[src/rtl/ahb_arbiter_pkg.sv]
// ahb_arbiter_pkg: AHB transfer/burst/response encodings, arbiter state type and burst-length helpers
package ahb_arbiter_pkg;
  localparam int W_TRANS = 2;
  localparam int W_BURST = 3;
  localparam int W_RESP = 2;
  localparam logic [W_TRANS-1:0] TR_IDLE = 2'd0;
  localparam logic [W_TRANS-1:0] TR_BUSY = 2'd1;
  localparam logic [W_TRANS-1:0] TR_NONSEQ = 2'd2;
  localparam logic [W_TRANS-1:0] TR_SEQ = 2'd3;
  localparam logic [W_BURST-1:0] BU_SINGLE = 3'd0;
  localparam logic [W_BURST-1:0] BU_INCR = 3'd1;
  localparam logic [W_BURST-1:0] BU_WRAP4 = 3'd2;
  localparam logic [W_BURST-1:0] BU_INCR4 = 3'd3;
  localparam logic [W_BURST-1:0] BU_WRAP8 = 3'd4;
  localparam logic [W_BURST-1:0] BU_INCR8 = 3'd5;
  localparam logic [W_BURST-1:0] BU_WRAP16 = 3'd6;
  localparam logic [W_BURST-1:0] BU_INCR16 = 3'd7;
  localparam logic [W_RESP-1:0] RS_OKAY = 2'd0;
  localparam logic [W_RESP-1:0] RS_ERROR = 2'd1;
  localparam logic [W_RESP-1:0] RS_RETRY = 2'd2;
  localparam logic [W_RESP-1:0] RS_SPLIT = 2'd3;
  typedef enum logic [1:0] {ST_ARB, ST_BURST, ST_LOCKED} arb_state_t;
  // HBURST[2:1] encodes the beat count class: 0 undefined, 1/2/3 -> 4/8/16 beats
  function automatic logic [3:0] burst_beats_m1(input logic [W_BURST-1:0] hburst);
    return hburst[2:1] == 2'd1 ? 4'd3 : hburst[2:1] == 2'd2 ? 4'd7 : hburst[2:1] == 2'd3 ? 4'd15 : 4'd0;
  endfunction
  function automatic logic burst_fixed(input logic [W_BURST-1:0] hburst);
    return hburst[2:1] != 2'd0;
  endfunction
endpackage

[src/rtl/ahb_arbiter_if.sv]
// ahb_arbiter_if: request/response inputs and grant/owner outputs between the masters' bus and the arbiter
interface ahb_arbiter_if #(
  parameter int N_MASTER = 3,
  parameter int W_MASTER = 2
);
  import ahb_arbiter_pkg::*;
  logic [N_MASTER-1:0] HBUSREQ;
  logic [N_MASTER-1:0] HLOCK;
  logic [W_TRANS-1:0] HTRANS;
  logic [W_BURST-1:0] HBURST;
  logic HREADY;
  logic [W_RESP-1:0] HRESP;
  logic [N_MASTER-1:0] HSPLIT;
  logic [N_MASTER-1:0] HGRANT;
  logic [W_MASTER-1:0] HMASTER;
  logic [W_MASTER-1:0] HMASTER_del;
  logic HMASTLOCK;
  modport slave (
    input HBUSREQ, HLOCK, HTRANS, HBURST, HREADY, HRESP, HSPLIT,
    output HGRANT, HMASTER, HMASTER_del, HMASTLOCK
  );
  modport master (
    output HBUSREQ, HLOCK, HTRANS, HBURST, HREADY, HRESP, HSPLIT,
    input HGRANT, HMASTER, HMASTER_del, HMASTLOCK
  );
endinterface

[src/rtl/ahb_rr_pick.sv]
// ahb_rr_pick: combinational round-robin picker, first eligible requester after i_ptr, one-hot result
module ahb_rr_pick #(
  parameter int N = 3,
  parameter int W = 2
) (
  input logic [N-1:0] i_req,
  input logic [W-1:0] i_ptr,
  output logic [N-1:0] o_gnt,
  output logic o_valid
);
  logic [W:0] w_sh;
  logic [2*N-1:0] w_dbl;
  logic [2*N-1:0] w_oh2;
  logic [N-1:0] w_rot;
  logic [N-1:0] w_oh;
  // rotate so that master ptr+1 sits at bit 0, isolate the lowest set bit, rotate back
  assign w_sh = {1'b0, i_ptr} + (W+1)'(1);
  assign w_dbl = {i_req, i_req} >> w_sh;
  assign w_rot = w_dbl[N-1:0];
  assign w_oh = w_rot & (~w_rot + N'(1));
  assign w_oh2 = {w_oh, w_oh} << w_sh;
  assign o_gnt = w_oh2[2*N-1:N];
  assign o_valid = |i_req;
endmodule

[src/rtl/ahb_arbiter.sv]
// ahb_arbiter: round-robin AHB bus arbiter with burst/lock tracking and default-master parking.
// Define AHB_SPLIT_EN to enable the SPLIT mask; otherwise SPLIT behaves as RETRY and HSPLIT is ignored.
module ahb_arbiter
  import ahb_arbiter_pkg::*;
#(
  parameter int N_MASTER = 3,
  parameter int W_MASTER = 2,
  parameter int NUM_DEF_MASTER = 0
) (
  input logic HCLK,
  input logic HRESET,
  ahb_arbiter_if.slave bus
);
  localparam logic [N_MASTER-1:0] DEF_OH = N_MASTER'(1) << NUM_DEF_MASTER;
  arb_state_t r_state;
  arb_state_t w_nstate;
  logic [N_MASTER-1:0] r_grant;
  logic [N_MASTER-1:0] w_mask;
  logic [N_MASTER-1:0] w_elig;
  logic [N_MASTER-1:0] w_pick;
  logic [N_MASTER-1:0] w_rr;
  logic [W_MASTER-1:0] r_hmaster;
  logic [W_MASTER-1:0] r_hmaster_del;
  logic [W_MASTER-1:0] w_gidx;
  logic [3:0] r_cnt;
  logic r_mastlock;
  logic w_valid;
  logic w_lock;
  logic w_abort;
  logic w_idle;
  logic w_seq;
  logic w_nonseq;
  logic w_fixed;
  logic w_incr_hold;
  logic w_burst_end;
  always_comb begin
    w_gidx = '0;
    for (int i = 0; i < N_MASTER; i++)
      if (r_grant[i]) w_gidx = W_MASTER'(i);
  end
  assign w_elig = bus.HBUSREQ & ~w_mask;
  ahb_rr_pick #(.N(N_MASTER), .W(W_MASTER)) u_pick (
    .i_req(w_elig),
    .i_ptr(w_gidx),
    .o_gnt(w_pick),
    .o_valid(w_valid)
  );
  assign w_rr = w_valid ? w_pick : DEF_OH;
  assign w_idle = bus.HTRANS == TR_IDLE;
  assign w_seq = bus.HTRANS == TR_SEQ;
  assign w_nonseq = bus.HTRANS == TR_NONSEQ;
  assign w_fixed = burst_fixed(bus.HBURST);
  assign w_lock = bus.HLOCK[w_gidx];
  assign w_abort = bus.HREADY && bus.HRESP != RS_OKAY;
  // an undefined-length INCR keeps the bus while its owner still requests
  assign w_incr_hold = (w_nonseq || w_seq) && bus.HBURST == BU_INCR && bus.HBUSREQ[w_gidx];
  assign w_burst_end = bus.HREADY && (w_idle || (w_seq && r_cnt <= 4'd1) || (w_nonseq && !w_fixed));
  always_comb begin
    w_nstate = w_lock ? ST_LOCKED
             : w_abort ? ST_ARB
             : r_state == ST_ARB ? ((bus.HREADY && w_nonseq && w_fixed) ? ST_BURST : ST_ARB)
             : r_state == ST_BURST ? (w_burst_end ? ST_ARB : ST_BURST)
             : (w_seq ? ST_LOCKED : ST_ARB);
  end
  always_ff @(posedge HCLK) begin
    if (HRESET) begin
      r_state <= ST_ARB;
      r_grant <= DEF_OH;
      r_hmaster <= W_MASTER'(NUM_DEF_MASTER);
      r_hmaster_del <= W_MASTER'(NUM_DEF_MASTER);
      r_mastlock <= 1'b0;
      r_cnt <= '0;
    end else begin
      r_state <= w_nstate;
      r_grant <= (w_nstate == ST_ARB && !w_incr_hold) ? w_rr : r_grant;
      if (bus.HREADY) begin
        r_hmaster <= w_gidx;
        r_hmaster_del <= r_hmaster;
        r_mastlock <= w_lock;
        r_cnt <= (w_abort || w_idle) ? 4'd0
               : w_nonseq ? burst_beats_m1(bus.HBURST)
               : (w_seq && r_cnt != 4'd0) ? r_cnt - 4'd1 : r_cnt;
      end
    end
  end
`ifdef AHB_SPLIT_EN
  logic [N_MASTER-1:0] r_mask;
  // a release in the same cycle as a new split wins
  always_ff @(posedge HCLK) begin
    if (HRESET) r_mask <= '0;
    else r_mask <= (r_mask | ((bus.HREADY && bus.HRESP == RS_SPLIT) ? N_MASTER'(1) << r_hmaster_del : '0)) & ~bus.HSPLIT;
  end
  assign w_mask = r_mask;
`else
  logic w_unused;
  assign w_unused = ^bus.HSPLIT;
  assign w_mask = '0;
`endif
  assign bus.HGRANT = r_grant;
  assign bus.HMASTER = r_hmaster;
  assign bus.HMASTER_del = r_hmaster_del;
  assign bus.HMASTLOCK = r_mastlock;
endmodule
[src/flat_wrapper.sv]
// flat-port wrapper written by rule: the top's interface ports become plain ports
module ahb_arbiter_flat import ahb_arbiter_pkg::*;
#(
  parameter int N_MASTER = 3,
  parameter int W_MASTER = 2,
  parameter int NUM_DEF_MASTER = 0
)
  (HCLK, HRESET, bus_HBUSREQ, bus_HLOCK, bus_HTRANS, bus_HBURST, bus_HREADY, bus_HRESP, bus_HSPLIT, bus_HGRANT, bus_HMASTER, bus_HMASTER_del, bus_HMASTLOCK);
  ahb_arbiter_if #(.N_MASTER(N_MASTER), .W_MASTER(W_MASTER)) bus_i ();
  input logic HCLK;
  input logic HRESET;
  input wire logic [$bits(bus_i.HBUSREQ)-1:0] bus_HBUSREQ;
  input wire logic [$bits(bus_i.HLOCK)-1:0] bus_HLOCK;
  input wire logic [$bits(bus_i.HTRANS)-1:0] bus_HTRANS;
  input wire logic [$bits(bus_i.HBURST)-1:0] bus_HBURST;
  input wire logic [$bits(bus_i.HREADY)-1:0] bus_HREADY;
  input wire logic [$bits(bus_i.HRESP)-1:0] bus_HRESP;
  input wire logic [$bits(bus_i.HSPLIT)-1:0] bus_HSPLIT;
  output wire logic [$bits(bus_i.HGRANT)-1:0] bus_HGRANT;
  output wire logic [$bits(bus_i.HMASTER)-1:0] bus_HMASTER;
  output wire logic [$bits(bus_i.HMASTER_del)-1:0] bus_HMASTER_del;
  output wire logic [$bits(bus_i.HMASTLOCK)-1:0] bus_HMASTLOCK;
  assign bus_i.HBUSREQ = bus_HBUSREQ;
  assign bus_i.HLOCK = bus_HLOCK;
  assign bus_i.HTRANS = bus_HTRANS;
  assign bus_i.HBURST = bus_HBURST;
  assign bus_i.HREADY = bus_HREADY;
  assign bus_i.HRESP = bus_HRESP;
  assign bus_i.HSPLIT = bus_HSPLIT;
  assign bus_HGRANT = bus_i.HGRANT;
  assign bus_HMASTER = bus_i.HMASTER;
  assign bus_HMASTER_del = bus_i.HMASTER_del;
  assign bus_HMASTLOCK = bus_i.HMASTLOCK;
  ahb_arbiter #(.N_MASTER(N_MASTER), .W_MASTER(W_MASTER), .NUM_DEF_MASTER(NUM_DEF_MASTER)) u_core (.HCLK(HCLK), .HRESET(HRESET), .bus(bus_i));
endmodule
[config.mk]
export PLATFORM = ihp-sg13g2
export DESIGN_NAME = ahb_arbiter_flat
export DESIGN_NICKNAME = d
export VERILOG_FILES = /design/src/rtl/ahb_arbiter_pkg.sv /design/src/rtl/ahb_arbiter_if.sv /design/src/rtl/ahb_rr_pick.sv /design/src/rtl/ahb_arbiter.sv /design/src/flat_wrapper.sv
export SDC_FILE = /design/constraint.sdc
export NUM_CORES = 1
export LEC_CHECK = 0
export ABC_AREA = 1
export BUFFER_PORTS_ARGS = -buffer_cell sg13g2_buf_1
export CAP_MARGIN = 20
export CORE_AREA = 20 20 83 86
export DETAILED_ROUTE_END_ITERATION = 10
export DIE_AREA = 0 0 103 106
export PLACE_DENSITY = 0.72
export SYNTH_ARGS = -nofsm -noshare
export SYNTH_HDL_FRONTEND = slang
export SYNTH_SLANG_ARGS = --single-unit
[constraint.sdc]
create_clock -name HCLK -period 1.7 [get_ports HCLK]
set_input_delay 0 -clock HCLK [delete_from_list [all_inputs] [get_ports HCLK]]
set_output_delay 0 -clock HCLK [all_outputs]
set_load 0.1 [all_outputs]
## Word level (Yosys, flattened, before mapping)

Index checks and enable logic that the tools add are counted.

| cells by class | value |
|---|---|
| $add $sub $neg | 3 |
| magnitude comparators | 2 |
| equality and inequality tests | 7 |
| shift-type cells | 2 |
| multiplexer cells | 20 |
| bitwise logic cells | 2 |
| reduce and logical (&&, ||, !) cells | 25 |

Operators by type and width:

| kind | number |
|---|---|
| $mux 4 | 6 |
| $mux 2 | 6 |
| $logic_and 1x1->1 | 10 |
| $eq 2x2->1 const B | 4 |
| $logic_not 2->1 | 3 |
| $shl 6x3->6 | 1 |
| $shr 6x3->3 | 1 |
| $mux 1 | 5 |
| $bmux 1 s2 | 2 |
| $eq 2x1->1 const B | 2 |
| $le 4x1->1 const B | 1 |
| $logic_or 1x1->1 | 4 |
| $reduce_bool 2->1 | 2 |
| $reduce_bool 4->1 | 1 |
| $sub 4x1->4 const B | 1 |
| $add 2x1->3 const B | 1 |
| $add 3x1->3 const B | 1 |
| $and 3x3->3 | 1 |
| $eq 3x1->1 const B | 1 |
| $lt 2x3->1 const B | 1 |
| $mux 3 | 1 |
| $not 3->3 | 1 |
| $reduce_bool 3->1 | 1 |
| $reduce_or 3->1 | 1 |
| other kinds (2) | 3 |

| storage, ports and cells | value |
|---|---|
| flip-flop bits (word level) | 14 |
| bits of input ports | 19 |
| output and inout port bits | 8 |

## Longest topological paths before layout

Gate-level depths: netlist (run 1).

| logic depth | value |
|---|---|
| depth after elaboration | 12 |
| depth in mapped cells | 12 |

## Modules after synthesis

A second synthesis (run 1) with hierarchy kept.

| second synthesis, totals | value |
|---|---|
| cell total of the unflattened synthesis | 160 |
| area total of the unflattened synthesis | 1930.5 um^2 |

Modules (own cells, without submodules):

| module | times used | cells an instance | area an instance (um^2) | seq. area each (um^2) |
|---|---|---|---|---|
| ahb_arbiter | 1 | 120 | 1589.4 | 685.8 |
| ahb_rr_pick | 1 | 40 | 341.1 | 0.0 |

## Worst setup path after synthesis (run 1)

OpenSTA, ideal clock, no wires.

| timing path | value |
|---|---|
| path type | reg-to-reg |
| start | register u_core.r_grant[1] (netlist: u_core.bus.HGRANT[1]) |
| end | register u_core.r_grant[0] (netlist: u_core.bus.HGRANT[0]) |
| library setup time | 0.127 ns |
| data arrival time | 1.203 ns |
| data required time | 1.573 ns |
| setup slack | 0.370 ns |
| stages on the path, launching flop included | 10 |
| buffers on the path | 0 |
| period minus slack after synthesis | 1.330 ns |
| path through | dfrbpq_1 -> nor2_2 -> nand2_2 -> nand3_1 -> nor2_2 -> nand2_2 -> inv_2 -> nand2_2 -> nand2_1 -> nand3_1 |

| between the ends | value |
|---|---|
| word-level cells in the longest chain between the ends | 9 |

Ends and longest elaborated chain:

| item | RTL line | text |
|---|---|---|
| from (decl) | ahb_arbiter.sv:17 | `logic [N_MASTER-1:0] r_grant;` |
| from (signal assigned) | ahb_arbiter.sv:75 | `r_grant <= (w_nstate == ST_ARB && !w_incr_hold) ? w_rr : r_grant;` |
| $mux 1 (*) | ahb_arbiter.sv:39 | `if (r_grant[i]) w_gidx = W_MASTER'(i);` |
| $mux 2 (*) | ahb_arbiter.sv:39 |  |
| $add 2x1->3 | ahb_rr_pick.sv:17 | `assign w_sh = {1'b0, i_ptr} + (W+1)'(1);` |
| $shr 6x3->3 | ahb_rr_pick.sv:18 | `assign w_dbl = {i_req, i_req} >> w_sh;` |
| $not 3->3 | ahb_rr_pick.sv:20 | `assign w_oh = w_rot & (~w_rot + N'(1));` |
| $add 3x1->3 | ahb_rr_pick.sv:20 |  |
| $and 3x3->3 | ahb_rr_pick.sv:20 |  |
| $shl 6x3->6 | ahb_rr_pick.sv:21 | `assign w_oh2 = {w_oh, w_oh} << w_sh;` |
| $mux 3 | ahb_arbiter.sv:48 | `assign w_rr = w_valid ? w_pick : DEF_OH;` |

Mark *: on every way between the ends. The rest lies on a longest branch, timed or not. The select of a mux whose other input is x is not followed.
A chain may end at the register's enable or synchronous reset.

## Final worst setup path (run 1)

| timing path | value |
|---|---|
| start | register u_core.r_grant[2] (netlist: u_core.bus.HGRANT[2]) |
| end | register u_core.r_grant[2] (netlist: u_core.bus.HGRANT[2]) |

| between the ends | value |
|---|---|
| word-level cells in the longest chain between the ends | 8 |

Ends and longest elaborated chain:

| item | RTL line |
|---|---|
| $mux 2 (*) | ahb_arbiter.sv:39 |
| $add 2x1->3 | ahb_rr_pick.sv:17 |
| $shr 6x3->3 | ahb_rr_pick.sv:18 |
| $not 3->3 | ahb_rr_pick.sv:20 |
| $add 3x1->3 | ahb_rr_pick.sv:20 |
| $and 3x3->3 | ahb_rr_pick.sv:20 |
| $shl 6x3->6 | ahb_rr_pick.sv:21 |
| $mux 3 | ahb_arbiter.sv:48 |

Marks and branches as above.

==> results of run 1 <==
==> layout make-up <==
type	count	area, sq um
fillers	241	1716
clock buffers	3	27.22
flip-flops and latches	14	685.8
multi-input cells	109	958.0
inverters	15	96.16
tie cells	14	101.6
repair buffers	26	188.7
==> power by group through the flow <==
stage	registers (W)	clock network (W)	logic, W
floorplan	0.000682	0	0.000393
global placement	0.000570	0	0.000562
detailed placement	0.000573	0	0.000578
CTS	0.000562	0.000105	0.000580
global route	0.000565	0.000115	0.000631
finish	0.000562	0.0000969	0.000576
==> cell families (layout without fill, tap and decap cells) <==
logic type,count (synthesis),count (layout)
AOI/OAI and AO/OA,25,25
DFF,14,14
and+or+nand+nor,83,83
xor gates and xnor gates,1,1
other,1,14
buffers and inverters,18,44
==> per-stage QoR <==
stage | utilization (%) | setup slack, ns | area, sq um | total power, W | instances
6_report | 54.52 | 0.3859 | 2058 | 0.001235 | 181
5_1_grt | 54.52 | 0.2345 | 2058 | 0.001311 | 181
4_1_cts | 54.52 | 0.3622 | 2058 | 0.001246 | 181
3_5_place_dp | 53.80 | 0.3927 | 2030 | 0.001151 | 178
3_3_place_gp | 53.80 | 0.4277 | 2030 | 0.001133 | 178
2_1_floorplan | - | 0.3703 | 1901 | 0.001075 | 155
==> worst max-delay path, cell delays in order, from the launching register on <==
cell and delay (ns):
dfrbpq_1 0.28, buf_1 0.17, nor2_2 0.09, nand2_2 0.04, nand3_1 0.17, nor2_2 0.12
nand2_2 0.09, a21oi_2 0.10, nand2_1 0.07, a21oi_1 0.07
==> state kept, by name, indices dropped and copies added (netlist names) <==
signal                  cells
u_core.bus.HGRANT           3
u_core.bus.HMASTER_del      2
u_core.bus.HMASTLOCK        1
u_core.bus.HMASTER          2
u_core.r_state              2
u_core.r_cnt                4
==> per-layer routing <==
metal   GRT usage, %  wire, um  share of wire [%]
Metal2         13.10      1950                 57
Metal3         6.386      1438                 42
Metal4             0        55                1.6
Metal5             0         0                  0
==> synth_stat cells <==
| cell | n |
|---|---|
| nor2_2 | 3 |
| nand4_1 | 1 |
| inv_8 | 1 |
| nand2b_1 | 2 |
| tiehi | 1 |
| nand2b_2 | 1 |
| nand2_1 | 32 |
| nor2b_2 | 1 |
| a22oi_1 | 1 |
| dfrbpq_1 | 14 |
| nand3_1 | 13 |
| a21oi_2 | 1 |
| buf_16 | 1 |
| nand3b_1 | 1 |
| inv_2 | 1 |
| buf_1 | 2 |
| xnor2_1 | 1 |
| nand2_2 | 5 |
| o21ai_1 | 12 |
| inv_1 | 13 |
| a21oi_1 | 11 |
| nor3_2 | 2 |
| nor2b_1 | 4 |
| nor3_1 | 2 |
| nor2_1 | 16 |
==> path summary, 6_finish.rpt <==
kind                          from                        end  slack [ns]  cells past startpoint
max           u_core.bus.HGRANT[2]       u_core.bus.HGRANT[2]        0.39                      9
min                         HRESET          u_core.r_state[0]        0.05                      2
max reg2reg   u_core.bus.HGRANT[2]       u_core.bus.HGRANT[2]        0.39                      9
min reg2reg  u_core.bus.HMASTER[0]  u_core.bus.HMASTER_del[0]        0.32                      2
==> impl_metrics.json, run 1 <==
{
  "run_status": "complete, no violations",
  "fin_crit_sh_pct": 77.30,
  "synth_comb_area_leader": "simple AND/OR/NAND/NOR gates",
  "root_buffer": "buf_2",
  "die_w_um": 103,
  "slew_viol_final": 0,
  "rsz0062_at_grt": "false",
  "antenna_found_initial": 0,
  "cts.sink_count": 14,
  "cts-htree-levels": 1,
  "grt-ovfl-total": 0,
  "tns_ns": 0,
  "yosysTopAreaCell": "dfrbpq_1",
  "cts_hold_buf": 0,
  "synth_mux_area_share_pct": 0,
  "hold-worst-slack_ns": 0.04780,
  "grt_usage_pct": 4.614,
  "syn_inst": 142,
  "cts_resized": 0,
  "ys_seq_area_share_pct": 37.95,
  "drtIter0Drc": 69,
  "fp.coreArea_sq_um": 3774,
  "maxSlewHeadroom_pct": 83.21,
  "drc_errors": 0,
  "postCtsSetupRepairBufs": 0,
  "yosysUniqueCellTypes": 25,
  "rows": 16,
  "synth-seq-cells": 14,
  "diodes": 0,
  "grt_max_degree": 9,
  "cp-end-kind": "register",
  "areaGrowthSynthToFinish_pct": 13.86,
  "ant_nets": 0,
  "grt_pass1_wl_um": 5680,
  "switching_power_w": 0.0005095,
  "wirelength_um": 3444,
  "ys_top_cells_by_area": "dfrbpq_1, nand2_1, nand3_1",
  "layout-drive-gt1-share_pct": 9.945,
  "clockPowerShare_pct": 7.8,
  "cts_made_buffers": 3,
  "gp_congestion": 0.5142,
  "pin_count": 27,
  "die_area_sq_um": 10920,
  "via_per_inst": 5.359,
  "start_kind": "register",
  "skew_ns": 0.003480,
  "syn_area_per_cell_sq_um": 12.73,
  "p_leak_nw": 110.4,
  "dr.pass1.iters": 4,
  "setup_violations": 0,
  "synth_xor_area_share_pct": 0.8032,
  "p_int_w": 0.0007252,
  "critPathMaxFanout": 6,
  "required_ns": 1.75,
  "wl_per_cell_um": 19.03,
  "worstMarginPinSlew_ns": 0.4210,
  "tap_cells": 0,
  "crit_arrival_ns": 1.36,
  "swShare_pct": 41.26,
  "worstSetupPathType": "reg2reg",
  "hold_path.class": "in2reg",
  "vias": 970,
  "final_common_cell": "nand2_1",
  "fmax_ghz": 0.7610,
  "yosysTopAreaCellShare_pct": 37.95,
  "power_density_nw_per_um2": 600.1,
  "p_comb_share_pct": 46.7,
  "max-clock-path-buffers": 2,
  "cts_tree": "done",
  "vdd_drop_max_mv": 6.048,
  "drv_fanout": 0,
  "syn_area_sq_um": 1807,
  "insertion_delay_ns": 0.17,
  "dp_hpwl_um": 2939,
  "grt_pass1_vias": 952,
  "synth-simple-area-share_pct": 39.26,
  "hold_violations": 0,
  "port_buffers": 23,
  "nets": 202,
  "final_cell_mix": "nand2_1, buf_1, nor2_1, dfrbpq_1, tiehi",
  "synth_compound_area_share_pct": 12.95,
  "start_util_pct": 47.88,
  "die_h_um": 106,
  "cts.clk_slew.worst_paths_ns": 0.08,
  "fin_crit_ns": 1.314,
  "p_seq_share_pct": 45.5,
  "drv_cap": 0,
  "yosysWarningCount": 1
}
Note: power is estimated with default switching activity, not from simulation.
==> inputs of run 2 (changes only) <==
PLACE_DENSITY = 0.75   (was 0.72)
clock period = 1.1 ns   (was 1.7 ns; I/O delays follow)
==> run 2 against run 1 <==
Global-route usage rose by 0.20 points; final cell count rose by 6.6%; largest cell class unchanged; via count is 7.0% higher.
==> impl_metrics.json, run 2 (synthesized netlist as in run 1, its figures left out) <==
{
  "run_status": "complete, no violations",
  "die_h_um": 106,
  "start_util_pct": 47.88,
  "ant_nets": 0,
  "diodes": 0,
  "maxSlewHeadroom_pct": 83.13,
  "insertion_delay_ns": 0.18,
  "start_kind": "register",
  "cts_tree": "done",
  "fin_crit_ns": 1.094,
  "seqCellArea_sq_um": 691.3,
  "setup_violations": 0,
  "placed_area_sq_um": 2085,
  "timing.rr.end": "u_core.bus.HGRANT[1]",
  "cts-htree-levels": 1,
  "nets": 213,
  "whs_endpoint": "u_core.r_state[0]",
  "layout-drive-gt1-share_pct": 15.03,
  "power_density_nw_per_um2": 948.5,
  "hold_violations": 0,
  "timing.rr.start": "u_core.bus.HGRANT[2]",
  "cts.sink_count": 14,
  "grt_usage_pct": 4.816,
  "hold_path.class": "in2reg",
  "slew_viol_final": 0,
  "worstSetupPathType": "reg2reg",
  "skew_ns": 0.01023,
  "critPathMaxFanout": 5,
  "cts_hold_buf": 0,
  "fp.coreArea_sq_um": 3774,
  "grt_pass1_vias": 1027,
  "grt_pass1_wl_um": 5932,
  "root_buffer": "buf_2",
  "rows": 16,
  "hold_start": "HRESET",
  "wl_per_cell_um": 18.97,
  "areaGrowthSynthToFinish_pct": 21.29,
  "reg2reg_depth": 9,
  "rsz0062_at_grt": "true",
  "p_leak_nw": 104.3,
  "cts.clk_slew.worst_paths_ns": 0.08,
  "pin_count": 27,
  "top_register": "u_core.r_cnt",
  "die_w_um": 103,
  "vias": 1038,
  "crit_arrival_ns": 1.15,
  "drc_errors": 0,
  "tap_cells": 0,
  "hold_depth": 2,
  "vdd_drop_max_mv": 12.16,
  "cts_made_buffers": 3,
  "dp_hpwl_um": 2843,
  "fin_crit_sh_pct": 99.46,
  "die_area_sq_um": 10920,
  "drv_fanout": 0,
  "required_ns": 1.16,
  "num-fill-cells": 228,
  "rrSetupSlack_ns": 0.006,
  "via_per_inst": 5.378,
  "largest_register_ffs": 4,
  "dr.pass1.iters": 4,
  "wirelength_um": 3662,
  "cp-end-kind": "register",
  "gp_congestion": 0.5213,
  "fmax_ghz": 0.9140,
  "multi_input_area_sq_um": 972.5,
  "max-clock-path-buffers": 2,
  "worstMarginPinSlew_ns": 0.4230,
  "drv_cap": 0,
  "final_cell_mix": "buf_1, nand2_1, nor2_1, tiehi, nand3_1",
  "antenna_found_initial": 0,
  "final_common_cell": "buf_1",
  "grt-ovfl-total": 0,
  "utilization_pct": 58.08,
  "grt_max_degree": 9,
  "drtIter0Drc": 108,
  "port_buffers": 23,
  "crit_start": "u_core.bus.HGRANT[2]",
  "fin_area_sq_um": 2192
}
-- run 2: final cells by class --
type / count / share of cell area [%]
Sequential cell: 14 / 31.54
Timing Repair Buffer: 37 / 13.41
Clock buffer: 4 / 1.573
Multi-Input combinational cell: 109 / 44.37
Inverter: 15 / 4.470
Tie cell: 14 / 4.636
-- run 2: worst max-delay path by stage --
stage          depth (start not counted)  slack, ns                    to
2_1_floorplan                          9      0.004  u_core.bus.HGRANT[0]
3_3_place_gp                           8      -0.02  u_core.bus.HGRANT[2]
3_5_place_dp                           8      -0.07  u_core.bus.HGRANT[1]
4_1_cts                                8      0.005       u_core.r_cnt[0]
5_1_grt                                9      -0.07  u_core.bus.HGRANT[1]
6_report                               9      0.006  u_core.bus.HGRANT[1]
-- run 2: worst max-delay path, stage by stage, from the launching register on --
cell,delay [ns]
dfrbpq_2,0.26
nor2_2,0.13
nand2_1,0.08
nand3_1,0.07
buf_1,0.10
nand3_1,0.10
nand2_1,0.05
nor2_1,0.05
nand2_2,0.04
nor2b_2,0.10
-- run 2: report_power, final --
group          internal, W  switching, W  total, W
Sequential        0.000810     0.0000701  0.000880
Clock            0.0000650      0.000101  0.000166
Combinational     0.000360      0.000673   0.00103
Total              0.00124      0.000844   0.00208
-- run 2: per-stage QoR --
step | total power [W] | hold WS, ns | setup TNS [ns] | cells | worst slack (ns)
after floorplan | 0.001658 | 0.05272 | 0 | 155 | 0.003965
after global placement | 0.001785 | 0.2332 | -0.05384 | 185 | -0.02304
after detailed placement | 0.001811 | 0.2384 | -0.1720 | 185 | -0.06534
after CTS | 0.002005 | 0.03432 | 0 | 190 | 0.005120
after global routing | 0.002218 | 0.03589 | -0.2003 | 193 | -0.07227
final | 0.002079 | 0.03498 | 0 | 193 | 0.005939
-- run 2: layer usage --
metal   wire, um  vias to the layer above  track usage, %
Metal2      2024                      457           13.29
Metal3      1510                       21           6.945
Metal1         -                      560               -
Metal5         0                        -               0
Metal4       128                        0               0
-- run 2: timing repair --
action,in CTS,in global routing
setup endpoints to repair,4,7
hold endpoints to repair,0,0
gates cloned,0,0
setup buffers,1,3
resized for setup,1,8
pin swaps,1,6
==> inputs of run 3 (changes only) <==
CORE_AREA = default   (was 20 20 83 86)
CORE_MARGIN = 20   (was default)
CORE_UTILIZATION = 49   (was default)
DIE_AREA = default   (was 0 0 103 106)
PLACE_DENSITY = 0.78   (was 0.75)
SYNTH_HIERARCHICAL = 1   (was default)
==> run 3 against run 2 <==
The flow now finishes with violations (setup timing); via count rose by 15%; largest power group unchanged; hold slack worse by 0.0079 ns; die area decreased by 3.3%; sequential share of layout area down 3.7 points; maximum frequency down 19%; critical path depth increased by 6; non-clock buffer count increased by 11; first-iteration DRC count fell by 8.3%; register-to-register slack got worse by 0.25 ns.
==> impl_metrics.json, run 3 <==
{
  "critPathMaxFanout": 7,
  "timing.rr.start": "u_core/bus.HGRANT[1]",
  "hold_depth": 2,
  "yosysUniqueCellTypes": 25,
  "ys_dominant_reg_cell": "dfrbpq_1",
  "grt_max_degree": 9,
  "root_buffer": "buf_2",
  "ys_seq_area_share_pct": 35.53,
  "clockPowerShare_pct": 7.2,
  "rows": 15,
  "port_buffers": 23,
  "grt_pass1_vias": 1172,
  "reg2reg_depth": 15,
  "worst_path_largest_cell_delay_ns": 0.21,
  "slew_viol_final": 0,
  "layout-drive-gt1-share_pct": 20.63,
  "diodes": 0,
  "fin_crit_ns": 1.343,
  "p_comb_share_pct": 56.8,
  "p_seq_share_pct": 36.0,
  "setup_violations": 3,
  "tns_ns": -0.6455,
  "skew_ns": 0.006994,
  "utilization_pct": 70.00,
  "setup_slack_ns": -0.2427,
  "fin_area_sq_um": 2477,
  "cts.sink_count": 14,
  "antenna_found_initial": 0,
  "yosysTopAreaCellShare_pct": 35.53,
  "grt_pass1_wl_um": 6789,
  "drtIter0Drc": 99,
  "syn_area_sq_um": 1931,
  "num-fill-cells": 193,
  "cts-htree-levels": 1,
  "nets": 243,
  "metal4_length_um": 166,
  "hold_violations": 0,
  "cts.clk_slew.worst_paths_ns": 0.08,
  "final_cell_mix": "buf_1, nand2_1, inv_1, tiehi",
  "fp.coreArea_sq_um": 3538,
  "wl_per_cell_um": 18.56,
  "wl_metal2_um": 2204,
  "grt-ovfl-total": 0,
  "worstMarginPinSlew_ns": 0.4248,
  "die_w_um": 102.8,
  "maxSlewHeadroom_pct": 83.06,
  "gp_congestion": 0.5306,
  "via_per_inst": 5.345,
  "max-clock-path-buffers": 2,
  "swShare_pct": 41.67,
  "run_status": "complete, but fails checks",
  "required_ns": 1.17,
  "vdd_drop_max_mv": 14.89,
  "path_depth": 15,
  "hold_start": "HRESET",
  "cts_made_buffers": 3,
  "top_register": "u_core/r_cnt",
  "crit_start": "u_core/bus.HGRANT[1]",
  "power_density_nw_per_um2": 950.1,
  "ant_nets": 0,
  "dr.pass1.iters": 4,
  "start_kind": "register",
  "synth-seq-cells": 14,
  "p_int_w": 0.001373,
  "yosysWarningCount": 5,
  "p_leak_nw": 77.00,
  "hold-worst-slack_ns": 0.02708,
  "synth_common_cells": "nand2_1, inv_1, dfrbpq_1, nor2_1, nand3_1",
  "cp_top_family": "simple AND/OR/NAND/NOR gates",
  "drv_cap": 0,
  "fmax_ghz": 0.7448,
  "path_buf_inv": 4,
  "switching_power_w": 0.0009805,
  "path_cells": "inv_2, nor2_2, buf_8, inv_8, nand2_2, nand3_1, nand2_2, nand2_2, nor3_2, buf_1, nor3_2, nor2b_1, nand2b_1, nand3_1, nand3_1",
  "cts_tree": "done",
  "areaGrowthSynthToFinish_pct": 28.29,
  "insertion_delay_ns": 0.18,
  "drv_fanout": 0,
  "die_h_um": 102.8,
  "die_area_sq_um": 10560,
  "placed_area_sq_um": 2310,
  "crit_slowest_cell": "dfrbpq_2",
  "start_util_pct": 54.56,
  "tap_cells": 0,
  "worstSetupPathType": "reg2reg",
  "fin_crit_sh_pct": 122.1,
  "pin_count": 27,
  "total_power_w": 0.002353,
  "seqCellArea_sq_um": 689.5,
  "vias": 1192,
  "drc_errors": 0,
  "ys_top_cells_by_area": "dfrbpq_1, nand2_1, nand3_1",
  "crit_arrival_ns": 1.41,
  "rsz0062_at_grt": "true",
  "dp_hpwl_um": 3296,
  "syn_inst": 160,
  "wl_metal3_um": 1767,
  "largest_register_ffs": 4,
  "grt_usage_pct": 5.663,
  "yosysMostFrequentCell": "nand2_1",
  "cts_hold_buf": 0,
  "yosysTopAreaCell": "dfrbpq_1",
  "final_common_cell": "buf_1",
  "hold_path.class": "in2reg",
  "cp-end-kind": "register",
  "wirelength_um": 4139,
  "syn_area_per_cell_sq_um": 12.07,
  "multi_input_area_sq_um": 1121,
  "violations": "setup timing"
}
-- run 3: power by group through the flow --
stage	sequential, W	clock, W	combinational (W)
2_1_floorplan	0.00104	0	0.000677
3_3_place_gp	0.000852	0	0.00112
3_5_place_dp	0.000855	0	0.00117
4_1_cts	0.000843	0.000180	0.00129
5_1_grt	0.000850	0.000199	0.00146
6_report	0.000846	0.000170	0.00134
-- run 3: timing repair --
item	in CTS	in global routing
hold endpoints to repair	0	0
setup endpoints to repair	3	4
setup buffers	6	3
gates resized for setup	11	2
pin swaps	6	3
-- run 3: kinds of logic after synthesis --
| kind of cell | Yosys count | share of synthesized area (%) |
|---|---|---|
| buffers and inverters | 25 | 8.271 |
| xor gates and xnor gates | 1 | 0.7519 |
| AOI/OAI and AO/OA | 28 | 14.00 |
| DFF | 14 | 35.53 |
| and+or+nand+nor | 91 | 41.07 |
| other | 1 | 0.3759 |
-- run 3: routing by layer --
metal | GRT usage [%] | vias up | share of wire (%)
Metal5 | 0 | - | 0
Metal4 | 0.2286 | 0 | 4.0
Metal3 | 8.682 | 32 | 43
Metal2 | 14.54 | 527 | 53
Metal1 | - | 633 | -
-- run 3: path summary, 6_finish.rpt --
kind	to	slack [ns]
worst max-delay path	u_core/bus.HGRANT[0]	-0.24
worst min-delay path	u_core/r_cnt[2]	0.03
worst max register to register	u_core/bus.HGRANT[0]	-0.24
worst min register to register	u_core/bus.HMASTER_del[1]	0.30
-- run 3: cell type report --
cell class	count	share of cell area, %
inverter	23	6.227
sequential	14	27.84
tie	14	4.103
multi-input combinational	120	45.27
timing repair buffer	48	15.16
clock buffer	4	1.392
-- run 3: through the flow --
stage	instances	worst slack (ns)
global placement	211	-0.08524
finish	223	-0.2427
detailed placement	211	-0.1690
floorplan	173	-0.2582
global route	223	-0.3275
CTS	220	-0.1705
